`config.mk`:
```
export PLATFORM = ihp-sg13g2
export DESIGN_NAME = branch_pc_unit
export DESIGN_NICKNAME = d
export VERILOG_FILES = /design/src/rtl/branch_pc_unit.sv
export SDC_FILE = /design/constraint.sdc
export NUM_CORES = 1
export LEC_CHECK = 0
export ABC_AREA = 0
export ABC_CLOCK_PERIOD_IN_PS = 2000
export BUFFER_PORTS_ARGS = -buffer_cell sg13g2_buf_2
export CAP_MARGIN = 20
export CORE_UTILIZATION = 46
export DETAILED_ROUTE_END_ITERATION = 8
export PLACE_DENSITY = 0.76
export SETUP_SLACK_MARGIN = 0.15
export SLEW_MARGIN = 40
export SYNTH_ARGS = -nofsm -noshare
export SYNTH_HDL_FRONTEND = slang
export SYNTH_SLANG_ARGS = --single-unit
export TNS_END_PERCENT = 10
```
`constraint.sdc`:
```
create_clock -name clk -period 2 [get_ports clk]
set_input_delay 0.1 -clock clk [delete_from_list [all_inputs] [get_ports clk]]
set_output_delay 0.1 -clock clk [all_outputs]
set_load 0.01 [all_outputs]
```
`src/rtl/branch_pc_unit.sv`:
```
// LC-3 branch/PC stage: BEN register, PC register, ADDR1/ADDR2 address adder, PCMUX.
// Optional build macro BRANCH_STATS_EN adds saturating taken/not-taken counters.
module branch_pc_unit #(
    parameter logic [15:0] RESET_PC = 16'h3000,
    parameter int unsigned STAT_W   = 16
) (
    input  logic              clk,
    input  logic              rst_n,
    input  logic              ld_ben,
    input  logic              ld_pc,
    input  logic [15:0]       ir,
    input  logic [2:0]        cc,
    input  logic [15:0]       sr1_data,
    input  logic [15:0]       bus,
    input  logic [1:0]        pcmux_sel,
    input  logic              addr1mux_sel,
    input  logic [1:0]        addr2mux_sel,
    output logic [15:0]       pc,
    output logic              ben,
    output logic [15:0]       addr_out
`ifdef BRANCH_STATS_EN
    ,
    output logic [STAT_W-1:0] br_taken_cnt,
    output logic [STAT_W-1:0] br_not_taken_cnt
`endif
);

    localparam int unsigned DATA_W = 16;

    logic [DATA_W-1:0] pc_q, pc_d;
    logic              ben_q, ben_d;
    logic              ben_next_c;
    logic [DATA_W-1:0] addr1_c, addr2_c;

    // Opcode bits are decoded by the control FSM, not here.
    logic unused_ir;
    assign unused_ir = ^ir[15:12];

    // Branch condition: any requested n/z/p flag matching the current condition code.
    assign ben_next_c = |(ir[11:9] & cc);

    // Address adder operand selection and sum (carry discarded).
    always_comb begin
        addr1_c = addr1mux_sel ? sr1_data : pc_q;
        addr2_c = '0;
        case (addr2mux_sel)
            2'd0:    addr2_c = '0;
            2'd1:    addr2_c = {{10{ir[5]}}, ir[5:0]};
            2'd2:    addr2_c = {{7{ir[8]}}, ir[8:0]};
            default: addr2_c = {{5{ir[10]}}, ir[10:0]};
        endcase
    end

    assign addr_out = DATA_W'(addr1_c + addr2_c);

    // Next-state for PC (PCMUX) and BEN; reserved PCMUX code holds PC.
    always_comb begin
        pc_d  = pc_q;
        ben_d = ben_q;
        if (ld_ben) begin
            ben_d = ben_next_c;
        end
        if (ld_pc) begin
            case (pcmux_sel)
                2'd0:    pc_d = DATA_W'(pc_q + DATA_W'(1));
                2'd1:    pc_d = bus;
                2'd2:    pc_d = addr_out;
                default: pc_d = pc_q;
            endcase
        end
    end

    // PC and BEN registers with synchronous reset taking priority over loads.
    always_ff @(posedge clk) begin
        if (!rst_n) begin
            pc_q  <= RESET_PC;
            ben_q <= 1'b0;
        end else begin
            pc_q  <= pc_d;
            ben_q <= ben_d;
        end
    end

    assign pc  = pc_q;
    assign ben = ben_q;

`ifdef BRANCH_STATS_EN
    logic [STAT_W-1:0] taken_q, taken_d;
    logic [STAT_W-1:0] not_taken_q, not_taken_d;

    // Saturating branch outcome counters, bumped on every BEN load.
    always_comb begin
        taken_d     = taken_q;
        not_taken_d = not_taken_q;
        if (ld_ben) begin
            if (ben_next_c) begin
                if (!(&taken_q)) taken_d = STAT_W'(taken_q + STAT_W'(1));
            end else begin
                if (!(&not_taken_q)) not_taken_d = STAT_W'(not_taken_q + STAT_W'(1));
            end
        end
    end

    // Counter registers.
    always_ff @(posedge clk) begin
        if (!rst_n) begin
            taken_q     <= '0;
            not_taken_q <= '0;
        end else begin
            taken_q     <= taken_d;
            not_taken_q <= not_taken_d;
        end
    end

    assign br_taken_cnt     = taken_q;
    assign br_not_taken_cnt = not_taken_q;
`else
    // Counter width only matters when statistics are built in.
    logic [STAT_W-1:0] unused_stat_w;
    assign unused_stat_w = '0;
`endif

endmodule

```
# Yosys cells after proc, flatten, opt, wreduce, memory -nomap -nowiden

Cells that the tools add are included.

Flip-flop bits (word level): 17
Input bits: 60
Word-level logic and storage cells: 17

Add/subtract/negate cells: 2
Equality and inequality tests: 4
Mux-type cells: 3
Bitwise gates (word level): 1
Reductions and logical operators: 5

Operator list:

| operator                | number |
|---|---|
| $pmux W16 S3            | 2 |
| $add A16 B1 Y16 const B | 1 |
| $add A16 B16 Y16        | 1 |
| $mux W16                | 1 |
| $eq A2 B1 Y1 const B    | 2 |
| $eq A2 B2 Y1 const B    | 2 |
| $logic_not A2 Y1        | 2 |
| $and A3 B3 Y3           | 1 |
| $reduce_bool A3 Y1      | 1 |
| $reduce_or A3 Y1        | 1 |
| $reduce_and A2 Y1       | 1 |

# Logic depth before layout (Yosys ltp)

Gate-level depths: netlist (run 1).

Depth in word-level cells: 4
Mapped depth: 13

# Least setup slack after synthesis (run 1)

Ideal clock, no wire load.

Path kind: reg-to-reg
From: register pc_q[0], in the netlist pc[0]
To: register pc_q[10], in the netlist pc[10]
Arrival: 1.683 ns
Data required time: 1.879 ns
Path slack: 0.196 ns
Stages on the path, launching flop included: 13
Clock period less this slack: 1.804 ns
Cell sequence: dfrbpq_1 buf_4 mux2_2 nand4_1 and3_1 buf_4 a221oi_1 and3_1 nor4_2 o21ai_1 xnor2_1 a221oi_1 nor2_1

Cells in the longest elaborated chain, start to end: 3
Elaborated cells on any way between the ends: 4

Ends and longest elaborated chain:

| item                     | RTL line | RTL |
|---|---|---|
| start: declaration       | 30       | `logic [DATA_W-1:0] pc_q, pc_d;` |
| start signal: assignment | 79       | `pc_q <= pc_d;` |
| $mux W16                 | 44       | `addr1_c = addr1mux_sel ? sr1_data : pc_q;` |
| $add A16 B16 Y16         | 54       | `assign addr_out = DATA_W'(addr1_c + addr2_c);` |
| named net addr_out[10]   | 20       | `output logic [15:0] addr_out` |
| $pmux W16 S3             | 64       | `case (pcmux_sel)` |

The timed path passes the listed nets, and every way through them passes these cells.
A chain may end at the register's enable or synchronous reset.

# Worst setup path after layout (run 1)

From: register pc_q[2], in the netlist pc[2]
To: output addr_out[14]

Cells in the longest elaborated chain, start to end: 2

Ends and longest elaborated chain:

| item             | RTL line |
|---|---|
| $mux W16         | 44 |
| $add A16 B16 Y16 | 54 |
| end: declaration | 20 |

No other way between the ends.

==> summary.md, run 1 <==
| Metric | Value |
|---|---|
| Arr. time, crit path | 1.82 ns |
| Average size of a mapped cell | 12.2 sq um |
| Antenna violations before repair | 0 |
| Cts bufs inserted | 5 |
| Number of max-fanout violations in the final report | 0 |
| Fillers | 537 |
| Diode insertion count for antenna repair | 0 |
| Via density | 6.04 |
| Tightest Hold Check Type | primary input to flip-flop |
| PortBufs | 88 |
| GRT Overall Usage | 9.02% |
| Maximum clock skew at final layout | 0.00687 ns |
| Seq/Total Area, Yosys | 18.8% |
| Final nets | 543 |
| Crit Path Max Fanout | 5 |
| Worst vdd ir | 2530 uV |
| Share of final-layout standard cells stronger than drive strength 1 | 22.9% |
| Setup repair after global routing missed its margin | yes |
| Number of global-route vias before repair | 2693 |
| Part of the cycle the worst path needs | 96.1% |
| Total clock sinks | 17 |
| DIE AREA | 17700 sq um |
| Number of buffers and inverters on the critical path | 2 |
| Final count of negative-setup-slack endpoints | 0 |
| Number of DRC markers after the initial detailed-route iteration | 194 |
| Max stage delay on crit path | 0.19 ns |
| Power per unit of standard cell area | 221 nW/um^2 |
| Total of hold buffers inserted after clock tree synthesis | 0 |
| Slew headroom | 85.3% |
| Area of the core | 9210 sq um |
| Final setup margin | 0.0781 ns |
| Post-synthesis register bit count | 17 |
| Width of the chip | 133 microns |
| Count of pins on the block boundary | 93 |
| Distinct cell type count of the synthesized netlist | 33 |
| Post-Syn Area | 4420 sq um |
| DP HPWL | 9.75 mm |
| Pin count of the biggest net entering global routing | 9 |
| Synthesized netlist cell count | 363 |
| Floorplan die height | 133 microns |
| H-tree Lvls | 2 |
| Cell family contributing the most delay on the critical path | compound AO/OA/AOI/OAI gates |
| Critical-path top delay cell | sg13g2_dfrbpq_2 |
| Wirelength, routed | 11.9 mm |
| Maximum number of buffers from clock root to sink | 2 |
| Final design instance area without fill | 5450 sq um |
| Count of synthesis-stage warnings from yosys | 1 |
| P&R area growth vs syn | 23.3% |
| Shortest period the worst path allows | 1.92 ns |
| Row cnt | 25 |
| Count of TritonRoute iterations in the first routing pass | 6 |
| Worst skew pair latency | 0.19 ns |
| Worst slack at placement | 0.00966 ns |
| Initial cell density of the core | 48.0% |
| Transition time at the pin with the least slew margin | 0.370 ns |
| Kind of start point of the critical path | flip-flop |
| Static leakage power | 261 nW |
| Status | finished, final reports clean |
| Most instantiated flip-flop cell in the synthesis netlist | sg13g2_dfrbpq_1 |
| First-pass GRT wire length | 18.1 mm |
| Routability cong. | 0.522 |
| Count of final hold-check violations | 0 |
| Remaining DRCs | 0 |
| Vias after detailed routing | 2921 |
| Sum of overflow across all layers after global routing | 0 |
| Pins over their slew limit | 0 |
| Final Hold Slack | 0.104 ns |
| Clock tree from TritonCTS | done |
| Type of destination of the critical path | output pin |
| Clock-pin slew of the registers on the worst-case setup and hold paths | 0.05 ns |
| Max frequency | 520 MHz |
| Root Driver | sg13g2_buf_4 |
| Total power of the final layout | 1.21 mW |
| Data required, critical path | 1.90 ns |
| Post-Route Utilization | 59.2% |
| Routed Antenna Nets | 0 |
| Reported max-cap violation count | 0 |
| Mean routed wirelength per cell | 24.6 microns |
| Count of inserted tapcells | 0 |
| Cell-by-cell trace of the critical path | mux2_2 -> or2_1 -> o21ai_1 -> a221oi_1 -> buf_2 -> and3_1 -> nor4_2 -> o21ai_1 -> a22oi_1 -> xnor2_1 -> buf_2 |
| Cell area reported after detailed placement | 5190 sq um |
| Critical path start-end classification | flip-flop to output pin |
## cell families after synthesis
kind of cell | after synthesis | share of synthesized area [%]
buffers and inverters | 45 | 8.90
flip-flops | 17 | 18.8
AND/OR/NAND/NOR | 146 | 29.2
multiplexers | 22 | 9.11
other | 1 | 0.164
XOR/XNOR | 33 | 10.8
AO/OA/AOI/OAI | 99 | 23.0
## cells in the final DEF, fill, tap and decap left out
cell type and count:
sg13g2_nor2b_1 4, sg13g2_buf_1 35, sg13g2_nand2_2 1, sg13g2_nand4_1 7, sg13g2_a21o_1 9, sg13g2_a21oi_2 1, sg13g2_and3_1 7, sg13g2_nor3_2 2
sg13g2_buf_8 1, sg13g2_nand2_1 36, sg13g2_dfrbpq_2 3, sg13g2_nor2_1 33, sg13g2_a22oi_1 8, sg13g2_dfrbpq_1 14, sg13g2_nand3b_1 3, sg13g2_nand2b_1 4
sg13g2_buf_4 6, sg13g2_and3_2 1, sg13g2_or4_1 1, sg13g2_and2_1 8, sg13g2_nor4_2 1, sg13g2_inv_1 18, sg13g2_or2_1 13, sg13g2_nand3_1 14
sg13g2_or3_1 4, sg13g2_nor3_1 6, sg13g2_xor2_1 9, sg13g2_nor4_1 1, sg13g2_buf_2 90, sg13g2_mux2_2 5, sg13g2_o21ai_1 51, sg13g2_tiehi 17
sg13g2_a21oi_1 17, sg13g2_a221oi_1 13, sg13g2_xnor2_1 24, sg13g2_mux2_1 17
## power by group
| part | internal [mW] | switching (mW) | total, mW |
|---|---|---|---|
| Combinational | 0.231 | 0.278 | 0.509 |
| Sequential | 0.489 | 0.0187 | 0.507 |
| Clock | 0.0965 | 0.0950 | 0.192 |
## through the flow
step	std cells	TNS [ns]
6_report	484	0
5_1_grt	484	-0.503
4_1_cts	480	0
3_5_place_dp	459	0
3_3_place_gp	459	0
2_1_floorplan	379	0
## path summary, 6_finish.rpt
path | start | end | cells past startpoint | slack, ns
max | pc[2]$_SDFFE_PN0P_ | addr_out[14] | 11 | 0.08
min reg2reg | ben$_SDFFE_PN0P_ | ben$_SDFFE_PN0P_ | 2 | 0.34
max reg2reg | pc[2]$_SDFFE_PN0P_ | pc[15]$_SDFFE_PN0P_ | 14 | 0.12
min | ld_ben | ben$_SDFFE_PN0P_ | 3 | 0.10
## worst min-delay path: cells and delay by family
family | cells | cell delay [ns]
buffers and inverters | 1 | 0.06
AOI/OAI and AO/OA | 1 | 0.08
and+or+nand+nor | 1 | 0.03
## state kept, by name (all words and copies together), names as in the netlist
| signal | count |
|---|---|
| ben | 1 |
| pc | 16 |
## Yosys cell counts (2+ instances only)
library cell | instances | area (sq um)
sg13g2_a21o_1 | 9 | 114
sg13g2_a21oi_1 | 18 | 163
sg13g2_a221oi_1 | 13 | 189
sg13g2_a22oi_1 | 8 | 86.8
sg13g2_and2_1 | 8 | 72.6
sg13g2_and3_1 | 8 | 102
sg13g2_buf_1 | 20 | 145
sg13g2_buf_2 | 5 | 45.4
sg13g2_buf_4 | 2 | 29.0
sg13g2_buf_8 | 2 | 47.2
sg13g2_dfrbpq_1 | 17 | 833
sg13g2_inv_1 | 15 | 81.6
sg13g2_mux2_1 | 20 | 363
sg13g2_mux2_2 | 2 | 39.9
sg13g2_nand2_1 | 37 | 269
sg13g2_nand2b_1 | 4 | 36.3
sg13g2_nand3_1 | 14 | 127
sg13g2_nand3b_1 | 3 | 38.1
sg13g2_nand4_1 | 7 | 76.2
sg13g2_nor2_1 | 33 | 240
sg13g2_nor2b_1 | 4 | 36.3
sg13g2_nor3_1 | 7 | 63.5
sg13g2_o21ai_1 | 51 | 463
sg13g2_or2_1 | 13 | 118
sg13g2_or3_1 | 4 | 50.8
sg13g2_xnor2_1 | 24 | 348
sg13g2_xor2_1 | 9 | 131
## final cells by class
type	count	area, sq um	share of cell area, %
Sequential cell	17	838	15.4
Clock buffer	5	72.6	1.33
Inverter	15	81.6	1.50
Clock inverter	3	16.3	0.300
Timing Repair Buffer	127	1110	20.3
Multi-Input combinational cell	300	3210	58.9
Tie cell	17	123	2.26
## per-layer routing
layer | wire [microns] | part of all wire (%) | vias to the layer above | GRT usage [%]
Metal1 | - | - | 1503 | -
Metal2 | 6300 | 53 | 1305 | 24.2
Metal3 | 4950 | 42 | 111 | 13.1
Metal4 | 642 | 5.4 | 2 | 0.106
Metal5 | 19 | 0.16 | - | 0
## what timing repair did
item / CTS / global route
endpoints found under the setup margin: 15 / 14
setup buffers: 13 / 4
pin swaps: 7 / 15
gates resized for setup: 9 / 3
Power figures use the tool's default switching activity.
==> inputs of run 2 (changes only) <==
GPL_TIMING_DRIVEN = 0   (was unset)
==> summary.md, run 2 (same netlist as run 1, synthesis figures left out) <==
| Metric | Value |
|---|---|
| Kind of start point of the critical path | flip-flop |
| First-pass GRT wire length | 18.7 mm |
| Vias after detailed routing | 2946 |
| Routability cong. | 0.520 |
| Final nets | 553 |
| Cell area reported after detailed placement | 5350 sq um |
| Width of the chip | 133 microns |
| Part of the cycle the worst path needs | 102% |
| Sum of overflow across all layers after global routing | 0 |
| Worst vdd ir | 2000 uV |
| Status | complete, but fails checks |
| Pin count of the biggest net entering global routing | 9 |
| Final setup margin | -0.0344 ns |
| H-tree Lvls | 2 |
| Final count of negative-setup-slack endpoints | 4 |
| Data required, critical path | 1.90 ns |
| Flip-flop count of the largest register, all copies and words added | 16 |
| Cell-by-cell trace of the critical path | buf_8 -> mux2_2 -> nand4_1 -> and3_1 -> buf_8 -> a221oi_1 -> buf_2 -> and3_1 -> nor4_2 -> o21ai_1 -> a22oi_1 -> xor2_1 -> inv_1 -> buf_2 |
| Mean routed wirelength per cell | 24.6 microns |
| Total negative setup slack | -0.0846 ns |
| Most common library cell in the layout ignoring fill and taps | sg13g2_buf_2 |
| Cts bufs inserted | 5 |
| Transition time at the pin with the least slew margin | 0.284 ns |
| Total of hold buffers inserted after clock tree synthesis | 0 |
| Crit Path Max Fanout | 5 |
| Root Driver | sg13g2_buf_4 |
| Tightest Hold Check Type | primary input to flip-flop |
| Number of max-fanout violations in the final report | 0 |
| Arr. time, crit path | 1.93 ns |
| Violations in the final reports | negative setup slack |
| Diode insertion count for antenna repair | 0 |
| Worst skew pair latency | 0.19 ns |
| Critical path start-end classification | flip-flop to output pin |
| Count of TritonRoute iterations in the first routing pass | 4 |
| DIE AREA | 17700 sq um |
| Area of the core | 9210 sq um |
| PortBufs | 80 |
| P&R area growth vs syn | 27.6% |
| Number of DRC markers after the initial detailed-route iteration | 221 |
| Maximum clock skew at final layout | 0.00387 ns |
| Max stage delay on crit path | 0.20 ns |
| Pins over their slew limit | 0 |
| Slew headroom | 88.7% |
| Remaining DRCs | 0 |
| Critical-path top delay cell | sg13g2_dfrbpq_2 |
| Final design instance area without fill | 5650 sq um |
| DP HPWL | 9.96 mm |
| Count of pins on the block boundary | 93 |
| Count of inserted tapcells | 0 |
| Reported max-cap violation count | 0 |
| Row cnt | 25 |
| Wirelength, routed | 12.2 mm |
| Max frequency | 492 MHz |
| Antenna violations before repair | 0 |
| Clock-pin slew of the registers on the worst-case setup and hold paths | 0.04 ns |
| Worst slack at placement | -0.158 ns |
| Maximum number of buffers from clock root to sink | 2 |
| Clock tree from TritonCTS | done |
| Routed Antenna Nets | 0 |
| Initial cell density of the core | 48.0% |
| Count of final hold-check violations | 0 |
| GRT Overall Usage | 9.25% |
| Setup repair after global routing missed its margin | yes |
| Floorplan die height | 133 microns |
| Type of destination of the critical path | output pin |
| Total clock sinks | 17 |
| Shortest period the worst path allows | 2.03 ns |
| Leading cell types in the layout, fill and taps excluded | 87 x sg13g2_buf_2, 51 x sg13g2_o21ai_1, 42 x sg13g2_buf_1 |
| Number of global-route vias before repair | 2876 |
| Static leakage power | 248 nW |
| Via density | 5.96 |
| Power per unit of standard cell area | 218 nW/um^2 |
| Share of final-layout standard cells stronger than drive strength 1 | 23.1% |
run 2: cell count changes in the layout (fill, tap and decap cells not counted), moves of 2 or more:
| cell | before | now |
|---|---|---|
| sg13g2_buf_2 | 90 | 87 |
| sg13g2_nor2_2 | 0 | 2 |
| sg13g2_mux2_2 | 5 | 3 |
| sg13g2_buf_8 | 1 | 6 |
| sg13g2_mux2_1 | 17 | 19 |
| sg13g2_nor2_1 | 33 | 31 |
| sg13g2_buf_1 | 35 | 42 |
run 2: per-stage QoR:
step	power (mW)	hold WS [ns]	std cells	util, %
4_1_cts	1.23	0.108	494	61.2
2_1_floorplan	0.820	0.229	379	-
3_5_place_dp	1.01	0.312	471	58.1
6_report	1.23	0.114	494	61.3
3_3_place_gp	0.992	0.306	459	57.2
5_1_grt	1.30	0.107	494	61.3
run 2: report_power, final:
part | switching, mW | total (mW) | internal, mW
Clock | 0.0961 | 0.193 | 0.0966
Sequential | 0.0199 | 0.509 | 0.489
Combinational | 0.280 | 0.528 | 0.248
run 2: cell type report:
cell class	count	area, sq um
multi-input cells	300	3220
plain buffers	30	365
clock inverters	3	16.3
flip-flops and latches	17	840
tie cells	17	123
clock buffers	5	72.6
fillers	542	3560
repair buffers	107	931
inverters	15	81.6
run 2: metal layers:
layer	wire length, microns	global-route usage (%)	vias to the layer above
Metal5	40	0	-
Metal4	457	0	6
Metal3	5040	13.7	104
Metal2	6610	24.7	1303
Metal1	-	-	1533
run 2: worst paths after layout:
path / from / end / slack, ns / cells after the start
worst min register to register: ben$_SDFFE_PN0P_ / ben$_SDFFE_PN0P_ / 0.34 / 2
worst min-delay path: ld_ben / ben$_SDFFE_PN0P_ / 0.11 / 3
worst max register to register: pc[0]$_SDFFE_PN0P_ / pc[11]$_SDFFE_PN0P_ / 0.04 / 14
worst max-delay path: pc[0]$_SDFFE_PN0P_ / addr_out[12] / -0.03 / 14
run 2: critical path, delay by kind of cell (launching register included):
family                 cells  cell delay (ns)
buffers and inverters      5             0.40
AO/OA/AOI/OAI              3             0.44
XOR/XNOR                   1             0.13
multiplexers               1             0.11
flip-flops                 1             0.20
AND/OR/NAND/NOR            4             0.48
run 2: repair_timing:
item / CTS / global route
setup buffers: 15 / 0
pin swaps: 13 / 15
gates resized for setup: 15 / 4
hold endpoints to repair: 0 / 0
setup endpoints to repair: 15 / 19
==> inputs of run 3 (changes only) <==
PLACE_DENSITY = 0.77   (was 0.76)
==> summary.md, run 3 (same netlist as run 1, synthesis figures left out) <==
| Metric | Value |
|---|---|
| Share of final-layout standard cells stronger than drive strength 1 | 23.0% |
| Row cnt | 25 |
| Max frequency | 496 MHz |
| Final setup margin | -0.0152 ns |
| Amount of wire on Metal3 after detailed routing | 5.00 mm |
| Slew headroom | 88.4% |
| Most common library cell in the layout ignoring fill and taps | sg13g2_buf_2 |
| Final count of negative-setup-slack endpoints | 2 |
| Comb power frac | 43.2% |
| Register share of total power | 41.4% |
| Sum of overflow across all layers after global routing | 0 |
| Data required, critical path | 1.90 ns |
| Sequential standard cell area | 840 sq um |
| Clock group share of total power | 15.4% |
| Vias after detailed routing | 2943 |
| Cts bufs inserted | 5 |
| Reported max-cap violation count | 0 |
| Total of hold buffers inserted after clock tree synthesis | 0 |
| Power per unit of standard cell area | 217 nW/um^2 |
| Number of global-route vias before repair | 2819 |
| Count of final hold-check violations | 0 |
| Routed Antenna Nets | 0 |
| Maximum clock skew at final layout | 0.00469 ns |
| Worst vdd ir | 4820 uV |
| Hold wc startpoint | ld_ben |
| Via density | 5.90 |
| Max stage delay on crit path | 0.20 ns |
| Count of TritonRoute iterations in the first routing pass | 4 |
| Setup repair after global routing missed its margin | yes |
| Flip-flop count of the largest register, all copies and words added | 16 |
| Static leakage power | 248 nW |
| P_sw | 0.393 mW |
| Number of max-fanout violations in the final report | 0 |
| Internal power | 0.836 mW |
| Clock tree from TritonCTS | done |
| Width of the chip | 133 microns |
| Sw Share | 32.0% |
| Area used by multi-input combinational logic | 3220 sq um |
| Area of the core | 9210 sq um |
| Part of the cycle the worst path needs | 101% |
| Count of pins on the block boundary | 93 |
| Fillers | 543 |
| DIE AREA | 17700 sq um |
| Critical-path top delay cell | sg13g2_dfrbpq_2 |
| Arr. time, crit path | 1.92 ns |
| Register-to-Register Path Depth | 14 |
| Clock-pin slew of the registers on the worst-case setup and hold paths | 0.04 ns |
| Shortest period the worst path allows | 2.02 ns |
| Instance count along the most critical hold path | 3 |
| Count of inserted tapcells | 0 |
| Final nets | 558 |
| Root Driver | sg13g2_buf_4 |
| Violations in the final reports | negative setup slack |
| Metal4 WL | 438 microns |
| Number of DRC markers after the initial detailed-route iteration | 210 |
| Min-Delay Endpoint | ben$_SDFFE_PN0P_ |
| Total clock sinks | 17 |
| Mean routed wirelength per cell | 23.9 microns |
| Tightest Hold Check Type | primary input to flip-flop |
| Worst slack at placement | -0.183 ns |
| Status | complete, but fails checks |
| Critical path start-end classification | flip-flop to output pin |
| Wirelength, routed | 11.9 mm |
| Leading cell types in the layout, fill and taps excluded | 88 x sg13g2_buf_2, 51 x sg13g2_o21ai_1, 47 x sg13g2_buf_1 |
| PortBufs | 80 |
| Highest layer used for signal routing | Metal4 |
| Kind of start point of the critical path | flip-flop |
| First-pass GRT wire length | 18.1 mm |
| Maximum number of buffers from clock root to sink | 2 |
| Cell-by-cell trace of the critical path | buf_8 -> mux2_1 -> buf_8 -> a22oi_1 -> a21o_1 -> a221oi_1 -> buf_2 -> and3_1 -> nor4_2 -> o21ai_1 -> a22oi_1 -> xor2_1 -> inv_1 -> buf_2 |
| Reg2Reg Setup Slack | 0.08 ns |
| H-tree Lvls | 2 |
| Floorplan die height | 133 microns |
| Sum of routed wire segments on Metal2 | 6.51 mm |
| Diode insertion count for antenna repair | 0 |
| Routability cong. | 0.506 |
| DP HPWL | 9.71 mm |
| Crit Path Max Fanout | 5 |
| Reg2reg end | pc[14]$_SDFFE_PN0P_ |
| P&R area growth vs syn | 28.3% |
| Initial cell density of the core | 48.0% |
| Beginning of the worst register-to-register path | pc[4]$_SDFFE_PN0P_ |
| Pins over their slew limit | 0 |
| Antenna violations before repair | 0 |
| GRT Overall Usage | 9.01% |
| Type of destination of the critical path | output pin |
| Total power of the final layout | 1.23 mW |
| Remaining DRCs | 0 |
| Worst skew pair latency | 0.19 ns |
| Transition time at the pin with the least slew margin | 0.292 ns |
| Pin count of the biggest net entering global routing | 9 |
## run 3: cell types whose count changed in the layout (fill, tap and decap cells not counted)
cell and delta:
sg13g2_and3_1 -1, sg13g2_and3_2 +1, sg13g2_buf_4 -1, sg13g2_buf_1 +5
sg13g2_buf_2 +1
## run 3: what timing repair did
action,CTS,global route
setup buffers,15,5
hold endpoints to repair,0,0
resized for setup,12,7
pin swaps,14,18
setup endpoints to repair,18,21
## run 3: per-layer routing
metal / track usage [%] / up-vias
Metal5: 0 / -
Metal4: 0.0266 / 0
Metal3: 13.6 / 107
Metal2: 23.7 / 1300
Metal1: - / 1536
## run 3: worst max-delay path by stage
stage	start	to	slack [ns]	depth (start not counted)
2_1_floorplan	pc[0]$_SDFFE_PN0P_	pc[10]$_SDFFE_PN0P_	0.20	12
3_3_place_gp	pc[0]$_SDFFE_PN0P_	addr_out[12]	0.03	13
6_report	pc[4]$_SDFFE_PN0P_	addr_out[12]	-0.02	14
5_1_grt	pc[4]$_SDFFE_PN0P_	addr_out[12]	-0.17	14
3_5_place_dp	addr1mux_sel	pc[12]$_SDFFE_PN1P_	-0.18	13
4_1_cts	pc[0]$_SDFFE_PN0P_	addr_out[12]	0.02	14
## run 3: stage by stage
step	instances	hold WS [ns]	utilization, %	TNS, ns	area (sq um)
floorplan	379	0.229	-	0	4540
global placement	459	0.309	57.2	0	5270
detailed placement	471	0.316	58.1	-1.41	5350
CTS	494	0.111	61.1	0	5620
global route	499	0.114	61.7	-1.12	5680
finish	499	0.113	61.7	-0.0254	5680
## run 3: area by class of cell
| type | instances | area share (%) |
|---|---|---|
| timing repair buffer | 112 | 17.0 |
| inverter | 15 | 1.44 |
| tie | 17 | 2.17 |
| multi-input combinational | 300 | 56.7 |
| clock buffer | 5 | 1.28 |
| buffer | 30 | 6.33 |
| sequential | 17 | 14.8 |
| clock inverter | 3 | 0.288 |
## run 3: power by group through the flow
stage	sequential, mW	clock [mW]	combinational (mW)
after detailed placement	0.513	0	0.493
final	0.509	0.190	0.531
after global placement	0.512	0	0.480
after global routing	0.511	0.212	0.582
after CTS	0.508	0.194	0.521
after floorplan	0.512	0	0.308
## run 3: critical path: cells and delay by family (launching register included)
| family | cells | cell delay (ns) |
|---|---|---|
| DFF | 1 | 0.20 |
| xor gates and xnor gates | 1 | 0.14 |
| and+or+nand+nor | 2 | 0.30 |
| muxes | 1 | 0.13 |
| buffers and inverters | 5 | 0.40 |
| AOI/OAI and AO/OA | 5 | 0.55 |
